--- config.mk ---
export PLATFORM = asap7
export DESIGN_NAME = bp_update_queue_flat
export DESIGN_NICKNAME = d
export VERILOG_FILES = /design/src/rtl/bp_pkg.sv /design/src/rtl/bp_update_queue_if.sv /design/src/rtl/bp_fifo_ctrl.sv /design/src/rtl/bp_update_queue.sv /design/src/flat_wrapper.sv
export SDC_FILE = /design/constraint.sdc
export NUM_CORES = 1
export LEC_CHECK = 0
export BUFFER_PORTS_ARGS = -buffer_cell BUFx2_ASAP7_75t_R
export CORE_AREA = 1 1 29.8 27.1
export CORNER = BC
export CTS_CLUSTER_DIAMETER = 40
export DETAILED_ROUTE_END_ITERATION = 7
export DIE_AREA = 0 0 30.8 28.1
export SLEW_MARGIN = 30
export SYNTH_ARGS = -nofsm -noshare
export SYNTH_HDL_FRONTEND = slang
export SYNTH_SLANG_ARGS = --single-unit
--- constraint.sdc ---
# times in ps, capacitances in fF
create_clock -name clk -period 270 [get_ports clk]
set_input_delay 27 -clock clk [delete_from_list [all_inputs] [get_ports clk]]
set_output_delay 27 -clock clk [all_outputs]
set_load 0.5 [all_outputs]
--- src/rtl/bp_pkg.sv ---
// Shared types for the branch-predictor update queue: queue entry layout and default depth.
package bp_pkg;

    localparam int BP_DEFAULT_DEPTH = 4;

    typedef struct packed {
        logic [31:0] pc;
        logic [31:0] target;
    } bp_entry_t;

endpackage

--- src/rtl/bp_update_queue_if.sv ---
// Resolution-in / BTB-update-out bundle of the update queue.
// The slave modport is the queue itself; the master modport is the execute/BTB side.
interface bp_update_queue_if #(
    parameter int CNT_BITS = 3
);
    logic                res_valid_i;
    logic                res_ready_o;
    logic [31:0]         res_pc_i;
    logic                res_taken_i;
    logic [31:0]         res_target_i;
    logic                update_en_o;
    logic [31:0]         update_pc_o;
    logic                update_taken_o;
    logic [31:0]         update_target_o;
    logic [CNT_BITS-1:0] count_o;

    modport slave (
        input  res_valid_i, res_pc_i, res_taken_i, res_target_i,
        output res_ready_o, update_en_o, update_pc_o, update_taken_o,
               update_target_o, count_o
    );

    modport master (
        output res_valid_i, res_pc_i, res_taken_i, res_target_i,
        input  res_ready_o, update_en_o, update_pc_o, update_taken_o,
               update_target_o, count_o
    );
endinterface

--- src/rtl/bp_fifo_ctrl.sv ---
// Head/tail pointers and occupancy counter for the update queue; pointers wrap
// naturally because DEPTH is a power of two.
module bp_fifo_ctrl #(
    parameter  int DEPTH    = 4,
    parameter  int CNT_BITS = 3,
    localparam int PTR_BITS = $clog2(DEPTH)
) (
    input  logic                clk,
    input  logic                rst,
    input  logic                push_i,
    input  logic                pop_i,
    output logic [PTR_BITS-1:0] head_o,
    output logic [PTR_BITS-1:0] tail_o,
    output logic [CNT_BITS-1:0] count_o,
    output logic                full_o,
    output logic                empty_o
);
    logic [PTR_BITS-1:0] head_q, head_d;
    logic [PTR_BITS-1:0] tail_q, tail_d;
    logic [CNT_BITS-1:0] count_q, count_d;

    always_comb begin
        head_d  = head_q;
        tail_d  = tail_q;
        count_d = count_q;
        if (push_i) begin
            tail_d = tail_q + PTR_BITS'(1);
        end
        if (pop_i) begin
            head_d = head_q + PTR_BITS'(1);
        end
        case ({push_i, pop_i})
            2'b10:   count_d = count_q + CNT_BITS'(1);
            2'b01:   count_d = count_q - CNT_BITS'(1);
            default: count_d = count_q;
        endcase
    end

    always_ff @(posedge clk) begin
        if (rst) begin
            head_q  <= '0;
            tail_q  <= '0;
            count_q <= '0;
        end else begin
            head_q  <= head_d;
            tail_q  <= tail_d;
            count_q <= count_d;
        end
    end

    assign head_o  = head_q;
    assign tail_o  = tail_q;
    assign count_o = count_q;
    assign full_o  = (count_q == CNT_BITS'(DEPTH));
    assign empty_o = (count_q == '0);
endmodule

--- src/rtl/bp_update_queue.sv ---
// Queue of taken branch resolutions feeding BTB updates, one drained per cycle.
// Optional macro BPUQ_COALESCE_EN merges a push into the newest entry with the same PC.
module bp_update_queue
    import bp_pkg::*;
#(
    parameter  int DEPTH    = BP_DEFAULT_DEPTH,
    parameter  int CNT_BITS = 3,
    localparam int PTR_BITS = $clog2(DEPTH)
) (
    input  logic             clk,
    input  logic             rst,
    bp_update_queue_if.slave bus
);
    bp_entry_t           mem_q [DEPTH];
    logic [PTR_BITS-1:0] head;
    logic [PTR_BITS-1:0] tail;
    logic [CNT_BITS-1:0] count;
    logic                full;
    logic                empty;
    logic                push_req;
    logic                pop;
    logic                coalesce;
    logic                alloc;

    assign push_req = bus.res_valid_i && !full && bus.res_taken_i;
    assign pop      = !empty;

`ifdef BPUQ_COALESCE_EN
    logic [PTR_BITS-1:0] newest;
    assign newest = tail - PTR_BITS'(1);
    // With a single entry the newest one is the head, which pops this cycle.
    assign coalesce = push_req && (count > CNT_BITS'(1))
                      && (mem_q[newest].pc == bus.res_pc_i);
`else
    assign coalesce = 1'b0;
`endif

    assign alloc = push_req && !coalesce;

    bp_fifo_ctrl #(
        .DEPTH    (DEPTH),
        .CNT_BITS (CNT_BITS)
    ) u_ctrl (
        .clk     (clk),
        .rst     (rst),
        .push_i  (alloc),
        .pop_i   (pop),
        .head_o  (head),
        .tail_o  (tail),
        .count_o (count),
        .full_o  (full),
        .empty_o (empty)
    );

    always_ff @(posedge clk) begin
        if (!rst) begin
            if (alloc) begin
                mem_q[tail] <= '{pc: bus.res_pc_i, target: bus.res_target_i};
            end
`ifdef BPUQ_COALESCE_EN
            if (coalesce) begin
                mem_q[newest].target <= bus.res_target_i;
            end
`endif
        end
    end

    assign bus.res_ready_o     = !full;
    assign bus.update_en_o     = !empty;
    assign bus.update_taken_o  = !empty;
    assign bus.update_pc_o     = empty ? 32'b0 : mem_q[head].pc;
    assign bus.update_target_o = empty ? 32'b0 : mem_q[head].target;
    assign bus.count_o         = count;
endmodule

--- src/flat_wrapper.sv ---
// flat-port wrapper written by rule: the top's interface ports become plain ports
module bp_update_queue_flat import bp_pkg::*;
#(
    parameter  int DEPTH    = BP_DEFAULT_DEPTH,
    parameter  int CNT_BITS = 3,
    localparam int PTR_BITS = $clog2(DEPTH)
)
  (clk, rst, bus_res_valid_i, bus_res_pc_i, bus_res_taken_i, bus_res_target_i, bus_res_ready_o, bus_update_en_o, bus_update_pc_o, bus_update_taken_o, bus_update_target_o, bus_count_o);
  bp_update_queue_if #(.CNT_BITS(CNT_BITS)) bus_i ();
  input  logic clk;
  input  logic rst;
  input wire logic [$bits(bus_i.res_valid_i)-1:0] bus_res_valid_i;
  input wire logic [$bits(bus_i.res_pc_i)-1:0] bus_res_pc_i;
  input wire logic [$bits(bus_i.res_taken_i)-1:0] bus_res_taken_i;
  input wire logic [$bits(bus_i.res_target_i)-1:0] bus_res_target_i;
  output wire logic [$bits(bus_i.res_ready_o)-1:0] bus_res_ready_o;
  output wire logic [$bits(bus_i.update_en_o)-1:0] bus_update_en_o;
  output wire logic [$bits(bus_i.update_pc_o)-1:0] bus_update_pc_o;
  output wire logic [$bits(bus_i.update_taken_o)-1:0] bus_update_taken_o;
  output wire logic [$bits(bus_i.update_target_o)-1:0] bus_update_target_o;
  output wire logic [$bits(bus_i.count_o)-1:0] bus_count_o;
  assign bus_i.res_valid_i = bus_res_valid_i;
  assign bus_i.res_pc_i = bus_res_pc_i;
  assign bus_i.res_taken_i = bus_res_taken_i;
  assign bus_i.res_target_i = bus_res_target_i;
  assign bus_res_ready_o = bus_i.res_ready_o;
  assign bus_update_en_o = bus_i.update_en_o;
  assign bus_update_pc_o = bus_i.update_pc_o;
  assign bus_update_taken_o = bus_i.update_taken_o;
  assign bus_update_target_o = bus_i.update_target_o;
  assign bus_count_o = bus_i.count_o;
  bp_update_queue #(.DEPTH(DEPTH), .CNT_BITS(CNT_BITS)) u_core (.clk(clk), .rst(rst), .bus(bus_i));
endmodule
==> impl_metrics.env, run 1 <==
export IMPL_place_area_um2=195
export IMPL_cp_top_family="flip-flops"
export IMPL_syn_num_nets=1521
export IMPL_timing_rr_end="u_core.mem_q[1][63]$_DFFE_PP_"
export IMPL_initialDrtViolationCount=245
export IMPL_path_cells="BUFx6f -> BUFx12f -> OA211x2 -> OA21x2 -> BUFx2"
export IMPL_end_kind="output port"
export IMPL_cpMaxStageDelayCell="DFFHQNx3"
export IMPL_power_mw=4.61
export IMPL_diodes=0
export IMPL_port_buffers=137
export IMPL_outcome="finished clean"
export IMPL_stdcell_area_um2=219
export IMPL_crit_reg2reg_launch="u_core.u_ctrl.count_o[0]$_SDFFE_PP0P_"
export IMPL_tritoncts="done"
export IMPL_grt_pass1_vias=12800
export IMPL_drc=0
export IMPL_fin_skew_ps=5.38
export IMPL_setup_viol=0
export IMPL_grt_max_degree=65
export IMPL_min_period_ps=263
export IMPL_grt_usage_pct=5.84
export IMPL_dp_hpwl_mm=2.78
export IMPL_ys_warnings_count=1
export IMPL_gp_congestion=0.527
export IMPL_synth_seq_cells=265
export IMPL_ios=138
export IMPL_dieArea_um2=865
export IMPL_cp_required_ps=243
export IMPL_seq_area_frac_synth_pct=41.9
export IMPL_hold_viol=0
export IMPL_clk_latency_ps=65
export IMPL_power_density_mw_per_mm2=21100
export IMPL_gr_total_overflow=0
export IMPL_max_cap_violations=0
export IMPL_peakVddDrop_mv=6.06
export IMPL_root_buffer="BUFx8"
export IMPL_path_class="reg2out"
export IMPL_tightest_slew_ps=187
export IMPL_core_area_um2=745
export IMPL_cts_sinks=265
export IMPL_cts_made_buffers=17
export IMPL_die_x_um=30.8
export IMPL_grt_pass1_wl_mm=6.62
export IMPL_wl_per_cell_um=2.15
export IMPL_cp_slowest_stage_delay_ps=51
export IMPL_holdPathStages=4
export IMPL_hold_path_end="u_core.mem_q[2][12]$_DFFE_PP_"
export IMPL_slew_viol_final=0
export IMPL_die_h_um=28.1
export IMPL_busiest_layer="M2"
export IMPL_m3_usage_pct=11.9
export IMPL_grt_setup_unrepaired="yes"
export IMPL_vias=13400
export IMPL_num_rows=96
export IMPL_area_delta_synth_final_pct=18.8
export IMPL_worst_endpoint_arrival_ps=236
export IMPL_slew_limit_headroom_pct=41.6
export IMPL_layout_drive_gt1_share_pct=42.7
export IMPL_clk_path_buf_depth=3
export IMPL_fin_crit_sh_pct=97.5
export IMPL_critPathLaunchType="flip-flop"
export IMPL_vias_per_cell=6.72
export IMPL_fin_util_pct=29.4
export IMPL_h_tree_depth=1
export IMPL_grt_use_m2_pct=14.0
export IMPL_nNetsFinal=1816
export IMPL_syn_inst=1453
export IMPL_max_freq_mhz=3800
export IMPL_grt_use_m4_pct=1.24
export IMPL_synthesis_area_um2=184
export IMPL_critPathBufInv=3
export IMPL_rr_worst_depth=6
export IMPL_synth_cell_types=24
export IMPL_r2r_slack_ps=30
export IMPL_drt_pass1_iter_count=4
export IMPL_hold_class="in2reg"
export IMPL_min_from="bus_res_target_i[12]"
export IMPL_start_util_pct=24.7
export IMPL_routed_wl_mm=4.31
export IMPL_synth_area_per_cell_um2=0.127
export IMPL_ant_nets=0
export IMPL_power_leakage_nw=139
export IMPL_clk_pin_slew_ps=14
export IMPL_path_max_fanout=32
[worst max-delay path by stage]
stage                                                startpoint                       to  depth (start not counted)
after floorplan                                       flip-flop       bus_update_pc_o[0]                          6
after global placement    u_core.u_ctrl.count_o[1]$_SDFFE_PP0P_  bus_update_target_o[23]                          5
after global routing                                  flip-flop      bus_update_pc_o[17]                          6
final                                                 flip-flop  bus_update_target_o[21]                          5
after detailed placement  u_core.u_ctrl.count_o[1]$_SDFFE_PP0P_      bus_update_pc_o[10]                          5
after CTS                                             flip-flop      bus_update_pc_o[10]                          5
[registers in the layout, summed over array words and instances (netlist names), named ones only]
| name | flops |
|---|---|
| u_core.mem_q | 256 |
| u_core.u_ctrl.tail_o | 2 |
| u_core.u_ctrl.count_o | 3 |
| u_core.u_ctrl.head_o | 2 |
[cell usage after synthesis (all sizes together)]
library cell,number,area [µm²]
AOI21,130,15.2
AND2,8,0.816
NOR2,66,5.77
OR2,2,0.175
OR3,1,0.0875
AO21,257,23.9
BUF,126,12.3
OA21,69,7.04
DFFHQN,265,77.3
NAND2,131,11.5
OA211,131,15.3
XNOR2,2,0.321
AND3,66,5.77
INV,199,8.72
[final cells by class]
class / instances / area, µm²
well taps: 241 / 7.03
clock inverters: 3 / 0.627
inverters: 199 / 8.73
clock buffers: 25 / 6.46
repair buffers: 402 / 32.6
flip-flops and latches: 265 / 77.3
multi-input cells: 863 / 86.2
fillers: 3302 / 526
[repair_timing]
item                                   4_1_cts  5_1_grt
setup buffers                                2        2
hold buffers                               205        1
resized for setup                            2       16
gates cloned                                 0        1
pin swaps                                    2       10
setup endpoints to repair                   58       43
endpoints found under the hold margin      265        2
[metrics by stage]
stage               cells  hold WS (ps)  TNS, ps  worst slack (ps)
floorplan            1453          21.7        0              94.7
global placement     1759          41.2        0              59.5
finish               1998          4.44        0              6.79
CTS                  1994        0.0743        0             0.381
detailed placement   1759          42.1        0              59.4
global route         1998        0.0214    -19.1             -3.18
[cells in the final DEF (no fill, tap or decap), drive strengths merged]
| cell | Yosys | routed |
|---|---|---|
| DFFHQN | 265 | 265 |
| OA211 | 131 | 131 |
| NOR2 | 66 | 66 |
| BUF | 126 | 427 |
| NAND2 | 131 | 131 |
| OR3 | 1 | 1 |
| AND3 | 66 | 66 |
| OA21 | 69 | 69 |
| OR2 | 2 | 2 |
| AND2 | 8 | 8 |
| INV | 199 | 201 |
| XNOR2 | 2 | 2 |
| AOI21 | 130 | 130 |
| AO21 | 257 | 257 |
| CKINVDC | 0 | 1 |
[where the power goes]
| group | total, mW | switching (mW) | internal (mW) | leakage, nW |
|---|---|---|---|---|
| registers | 2.26 | 0.248 | 2.01 | 38.3 |
| clock network | 1.24 | 0.568 | 0.677 | 6.74 |
| logic | 1.11 | 0.415 | 0.695 | 93.9 |
[cell families after synthesis]
logic type / synth area share [%]
AO/OA/AOI/OAI: 33.3
AND/OR/NAND/NOR: 13.1
buffers and inverters: 11.4
flip-flops: 41.9
XOR/XNOR: 0.174
[routing by layer]
metal	part of all wire [%]	vias to the layer above	wire length (µm)
M6	0	0	0
M3	47	621	2020
M2	42	7290	1800
M7	0	-	0
M1	-	5416	-
M4	8.1	109	350
M5	3.0	0	129
[tightest hold or removal path, cell delays in order]
cell and delay [ps]:
BUFx2 11, BUFx2 13, BUFx2 15, AO21x1 16
Power figures use the tool's default switching activity.
==> inputs of run 2 (changes only) <==
--- a/config.mk
+++ b/config.mk
@@ -6,11 +6,14 @@
 export NUM_CORES = 1
 export LEC_CHECK = 0
 export BUFFER_PORTS_ARGS = -buffer_cell BUFx2_ASAP7_75t_R
+export CELL_PAD_IN_SITES_DETAIL_PLACEMENT = 1
+export CELL_PAD_IN_SITES_GLOBAL_PLACEMENT = 2
 export CORE_AREA = 1 1 29.8 27.1
 export CORNER = BC
 export CTS_CLUSTER_DIAMETER = 40
 export DETAILED_ROUTE_END_ITERATION = 7
 export DIE_AREA = 0 0 30.8 28.1
+export PLACE_DENSITY_LB_ADDON = 0.1
 export SLEW_MARGIN = 30
 export SYNTH_ARGS = -nofsm -noshare
 export SYNTH_HDL_FRONTEND = slang
==> impl_metrics.env, run 2 (synthesized netlist as in run 1, its figures left out) <==
export IMPL_outcome="complete, but fails checks"
export IMPL_violations="negative setup slack"
export IMPL_port_buffers=137
export IMPL_tightest_slew_ps=138
export IMPL_fin_crit_sh_pct=102
export IMPL_p_seq_share_pct=49.0
export IMPL_die_x_um=30.8
export IMPL_path_max_fanout=33
export IMPL_maxUsedRoutingLayer="M5"
export IMPL_p_int_mw=3.38
export IMPL_drt_pass1_iter_count=3
export IMPL_layout_drive_gt1_share_pct=44.8
export IMPL_power_density_mw_per_mm2=20700
export IMPL_final_common_cell="BUFx2"
export IMPL_grt_max_degree=67
export IMPL_r2r_slack_ps=57
export IMPL_tritoncts="done"
export IMPL_slew_viol_final=0
export IMPL_vias=13600
export IMPL_ant_nets=0
export IMPL_h_tree_depth=1
export IMPL_peakVddDrop_mv=5.41
export IMPL_min_period_ps=274
export IMPL_grt_pass1_vias=13300
export IMPL_regMostFlops="u_core.mem_q"
export IMPL_fill_cells=4079
export IMPL_ios=138
export IMPL_max_freq_mhz=3650
export IMPL_rr_worst_depth=6
export IMPL_setup_tns_final_ps=-12.4
export IMPL_diodes=0
export IMPL_largest_reg_flops=256
export IMPL_critPathLaunchType="flip-flop"
export IMPL_gr_total_overflow=0
export IMPL_layout_cells_most_common_list="359 x BUFx2, 264 x DFFHQNx1, 198 x INVx1"
export IMPL_place_area_um2=194
export IMPL_grt_usage_pct=7.16
export IMPL_p_clk_share_pct=26.5
export IMPL_drc=0
export IMPL_fin_cells=2021
export IMPL_wl_per_cell_um=2.66
export IMPL_path_class="reg2out"
export IMPL_routed_wl_mm=5.37
export IMPL_die_h_um=28.1
export IMPL_cts_made_buffers=17
export IMPL_swShare_pct=27.2
export IMPL_gp_congestion=0.521
export IMPL_cts_sinks=265
export IMPL_end_kind="output port"
export IMPL_grt_pass1_wl_mm=7.77
export IMPL_dieArea_um2=865
export IMPL_stdcell_area_um2=224
export IMPL_endpoint="bus_update_pc_o[30]"
export IMPL_m4_length_um=192
export IMPL_worst_endpoint_arrival_ps=247
export IMPL_clk_pin_slew_ps=14
export IMPL_wl_m2_mm=2.50
export IMPL_power_leakage_nw=150
export IMPL_max_cap_violations=0
export IMPL_start_util_pct=24.7
export IMPL_clk_path_buf_depth=3
export IMPL_vias_per_cell=6.75
export IMPL_combPwrFrac_pct=24.5
export IMPL_core_area_um2=745
export IMPL_grt_setup_unrepaired="yes"
export IMPL_initialDrtViolationCount=205
export IMPL_dp_cells=1740
export IMPL_cp_required_ps=243
export IMPL_power_mw=4.64
export IMPL_fin_ws_ps=-4.26
export IMPL_dp_hpwl_mm=2.95
export IMPL_hold_class="in2reg"
export IMPL_slew_limit_headroom_pct=56.8
export IMPL_hold_viol=0
export IMPL_power_switching_mw=1.26
export IMPL_crit_reg2reg_launch="u_core.u_ctrl.tail_o[1]$_SDFFE_PP0P_"
export IMPL_num_rows=96
export IMPL_nNetsFinal=1838
export IMPL_fin_skew_ps=5.75
export IMPL_clk_latency_ps=66
export IMPL_m3_length_mm=2.55
export IMPL_area_delta_synth_final_pct=21.5
export IMPL_root_buffer="BUFx8"
export IMPL_timing_rr_end="u_core.mem_q[2][2]$_DFFE_PP_"
export IMPL_setup_viol=5
[run 2: cell types whose count changed in the layout (fill, tap and decap cells not counted), sizes merged]
| cell | before | now |
|---|---|---|
| BUF | 427 | 449 |
| INV | 201 | 203 |
| CKINVDC | 1 | 0 |
[run 2: timing repair]
action,in CTS,in global routing
setup endpoints to repair,64,60
setup buffers,6,10
pin swaps,53,19
cloned,4,8
endpoints found under the hold margin,265,0
hold buffers,225,0
resized for setup,21,55
[run 2: worst min-delay path by stage]
stage	cells past startpoint	from	end
after global routing	4	bus_res_pc_i[20]	u_core.mem_q[2][52]$_DFFE_PP_
after CTS	4	bus_res_pc_i[31]	u_core.mem_q[1][63]$_DFFE_PP_
after detailed placement	2	rst	u_core.u_ctrl.count_o[1]$_SDFFE_PP0P_
after floorplan	1	rst	u_core.u_ctrl.count_o[1]$_SDFFE_PP0P_
after global placement	2	rst	u_core.u_ctrl.count_o[1]$_SDFFE_PP0P_
final	4	bus_res_pc_i[12]	u_core.mem_q[2][44]$_DFFE_PP_
[run 2: area by class of cell]
type                            count  area, µm²  area share [%]
Tap cell                          241       7.03            3.14
Clock buffer                       25       6.28            2.81
Timing Repair Buffer              424       36.5            16.3
Multi-Input combinational cell    863       87.8            39.2
Sequential cell                   265       77.3            34.5
Clock inverter                      4      0.335           0.150
Inverter                          199       8.72            3.89
[run 2: per-layer routing]
metal,vias to the layer above,track usage (%)
M7,-,0
M6,0,0
M5,0,1.12
M4,102,1.21
M3,387,14.6
M2,7697,17.7
M1,5461,-
[run 2: through the flow]
step,hold slack [ps],util (%),worst slack [ps]
after floorplan,21.7,-,94.7
after global placement,42.9,26.0,58.8
after detailed placement,43.2,26.0,58.6
after CTS,0.140,29.4,-4.50
after global routing,0.326,30.1,-16.2
final,2.65,30.1,-4.26
[run 2: power by group through the flow]
stage / clock, mW / sequential (mW) / combinational [mW]
2_1_floorplan: 0 / 2.29 / 0.872
5_1_grt: 1.30 / 2.29 / 1.20
6_report: 1.23 / 2.27 / 1.14
3_5_place_dp: 0 / 2.31 / 0.988
3_3_place_gp: 0 / 2.31 / 0.983
4_1_cts: 1.26 / 2.27 / 1.13
[run 2: critical path, cell delays in order (launching register included)]
cell	delay [ps]
DFFHQNx3	51
BUFx6f	21
BUFx8	26
OA211x2	34
OA21x2	19
BUFx2	14
==> inputs of run 3 (changes only) <==
--- a/config.mk
+++ b/config.mk
@@ -13,6 +13,7 @@
 export CTS_CLUSTER_DIAMETER = 40
 export DETAILED_ROUTE_END_ITERATION = 7
 export DIE_AREA = 0 0 30.8 28.1
+export GPL_TIMING_DRIVEN = 0
 export PLACE_DENSITY_LB_ADDON = 0.1
 export SLEW_MARGIN = 30
 export SYNTH_ARGS = -nofsm -noshare
==> constraint.sdc (replaced) <==
# times in ps, capacitances in fF
create_clock -name clk -period 330 [get_ports clk]
set_input_delay 33 -clock clk [delete_from_list [all_inputs] [get_ports clk]]
set_output_delay 33 -clock clk [all_outputs]
set_load 0.5 [all_outputs]
==> impl_metrics.env, run 3 (synthesized netlist as in run 1, its figures left out) <==
export IMPL_hold_class="in2reg"
export IMPL_slew_limit_headroom_pct=76.3
export IMPL_gp_congestion=0.539
export IMPL_path_class="reg2out"
export IMPL_wl_per_cell_um=2.90
export IMPL_swShare_pct=27.4
export IMPL_cts_sinks=265
export IMPL_regMostFlops="u_core.mem_q"
export IMPL_dieArea_um2=865
export IMPL_cpMaxStageDelayCell="BUFx2"
export IMPL_place_area_um2=201
export IMPL_diodes=0
export IMPL_holdPathStages=4
export IMPL_drc=0
export IMPL_ant_nets=0
export IMPL_die_x_um=30.8
export IMPL_worst_endpoint_arrival_ps=257
export IMPL_cp_required_ps=297
export IMPL_grt_pass1_wl_mm=8.41
export IMPL_vias_per_cell=6.87
export IMPL_rr_worst_depth=7
export IMPL_setup_tns_final_ps=0
export IMPL_clk_pin_slew_ps=16
export IMPL_tightest_slew_ps=75.7
export IMPL_seq_area_um2=77.3
export IMPL_vias=13900
export IMPL_setup_viol=0
export IMPL_hold_path_end="u_core.mem_q[2][61]$_DFFE_PP_"
export IMPL_grt_pass1_vias=13200
export IMPL_grt_max_degree=22
export IMPL_critPathBufInv=4
export IMPL_num_rows=96
export IMPL_critPathLaunchType="flip-flop"
export IMPL_p_int_mw=2.69
export IMPL_slew_viol_final=0
export IMPL_core_area_um2=745
export IMPL_min_period_ps=290
export IMPL_clk_latency_ps=67
export IMPL_fin_crit_sh_pct=87.9
export IMPL_cts_made_buffers=17
export IMPL_max_freq_mhz=3450
export IMPL_root_buffer="BUFx8"
export IMPL_timing_rr_end="u_core.mem_q[3][37]$_DFFE_PP_"
export IMPL_gr_total_overflow=0
export IMPL_routed_wl_mm=5.85
export IMPL_max_cap_violations=0
export IMPL_start_util_pct=24.7
export IMPL_layout_cells_most_common_list="373 x BUFx2, 265 x DFFHQNx1, 198 x INVx1"
export IMPL_ctsResizeCount=0
export IMPL_crit_reg2reg_launch="u_core.u_ctrl.count_o[0]$_SDFFE_PP0P_"
export IMPL_stdcell_area_um2=219
export IMPL_outcome="finished clean"
export IMPL_post_cts_setup_buffer_count=0
export IMPL_path_cells="BUFx2 -> BUFx2 -> BUFx2 -> NAND2x1 -> OA211x2 -> OA21x2 -> BUFx2"
export IMPL_hold_viol=0
export IMPL_cp_slowest_stage_delay_ps=36
export IMPL_min_from="bus_res_pc_i[29]"
export IMPL_largest_reg_flops=256
export IMPL_die_h_um=28.1
export IMPL_clk_path_buf_depth=3
export IMPL_fill_cells=4089
export IMPL_drt_pass1_iter_count=4
export IMPL_p_clk_share_pct=26.8
export IMPL_path_max_fanout=10
export IMPL_peakVddDrop_mv=4.17
export IMPL_power_switching_mw=1.01
export IMPL_power_leakage_nw=138
export IMPL_dp_hpwl_mm=3.93
export IMPL_layout_drive_gt1_share_pct=43.0
export IMPL_final_common_cell="BUFx2"
export IMPL_nNetsFinal=1833
export IMPL_initialDrtViolationCount=180
export IMPL_area_delta_synth_final_pct=19.0
export IMPL_cp_common_cell="BUFx2"
export IMPL_grt_usage_pct=7.99
export IMPL_end_kind="output port"
export IMPL_ios=138
export IMPL_hold_buffers=154
export IMPL_port_buffers=137
export IMPL_cp_top_family="buffers and inverters"
export IMPL_h_tree_depth=1
export IMPL_multi_input_comb_area_um2=85.9
export IMPL_grt_setup_unrepaired="no"
export IMPL_tritoncts="done"
export IMPL_r2r_slack_ps=133
export IMPL_combPwrFrac_pct=23.4
export IMPL_fin_skew_ps=6.24
export IMPL_p_seq_share_pct=49.8
export IMPL_power_density_mw_per_mm2=16900
## run 3: cell types whose count changed in the layout (fill, tap and decap cells not counted), moves of 4 or more
| cell | previous run | this run |
|---|---|---|
| BUFx12f | 7 | 11 |
| BUFx16f | 20 | 14 |
| BUFx2 | 359 | 373 |
| BUFx3 | 30 | 25 |
| BUFx4f | 3 | 8 |
| BUFx6f | 17 | 6 |
| NAND2x1 | 101 | 130 |
| NAND2x2 | 30 | 1 |
## run 3: final cells by class
cell class	count	share of cell area [%]
Inverter	199	3.98
Clock buffer	26	2.81
Timing Repair Buffer	293	9.75
Clock inverter	4	0.166
Buffer	126	5.64
Tap cell	241	3.21
Multi-Input combinational cell	863	39.2
Sequential cell	265	35.3
## run 3: metrics by stage
stage | util [%] | power [mW] | setup WS, ps | hold slack (ps) | cells
after floorplan | - | 2.58 | 149 | 27.7 | 1453
after global placement | 27.0 | 2.71 | 107 | 45.8 | 1831
after detailed placement | 27.0 | 2.72 | 107 | 46.2 | 1831
after CTS | 29.4 | 3.74 | 30.8 | 0.0382 | 2015
after global routing | 29.4 | 3.83 | 24.2 | 0.251 | 2017
final | 29.4 | 3.70 | 39.8 | 4.39 | 2017
## run 3: power by group through the flow
stage	Combinational [mW]	Sequential, mW	Clock (mW)
after floorplan	0.713	1.87	0
after global placement	0.824	1.88	0
after detailed placement	0.830	1.89	0
after CTS	0.875	1.85	1.02
after global routing	0.920	1.86	1.05
final	0.868	1.84	0.993
## run 3: how the worst max path moves through the flow
stage,startpoint,endpoint,cells past startpoint
final,flip-flop,bus_update_pc_o[15],7
after global routing,flip-flop,bus_update_pc_o[15],7
after CTS,flip-flop,bus_update_pc_o[31],7
after detailed placement,flip-flop,bus_update_pc_o[31],7
after global placement,flip-flop,bus_update_pc_o[26],7
after floorplan,flip-flop,bus_update_pc_o[0],6
## run 3: layer usage
metal | share of wire (%) | GRT usage, % | routed length [µm] | vias up
M1 | - | - | - | 5452
M2 | 48 | 20.2 | 2780 | 7924
M3 | 47 | 16.1 | 2740 | 386
M4 | 3.5 | 1.29 | 206 | 102
M5 | 2.0 | 1.06 | 118 | 0
M6 | 0 | 0 | 0 | 0
M7 | 0 | 0 | 0 | -
## run 3: tightest hold or removal path: cells and delay by family
kind / cells / cell delay [ps]
AO/OA/AOI/OAI: 1 / 15
buffers and inverters: 3 / 37
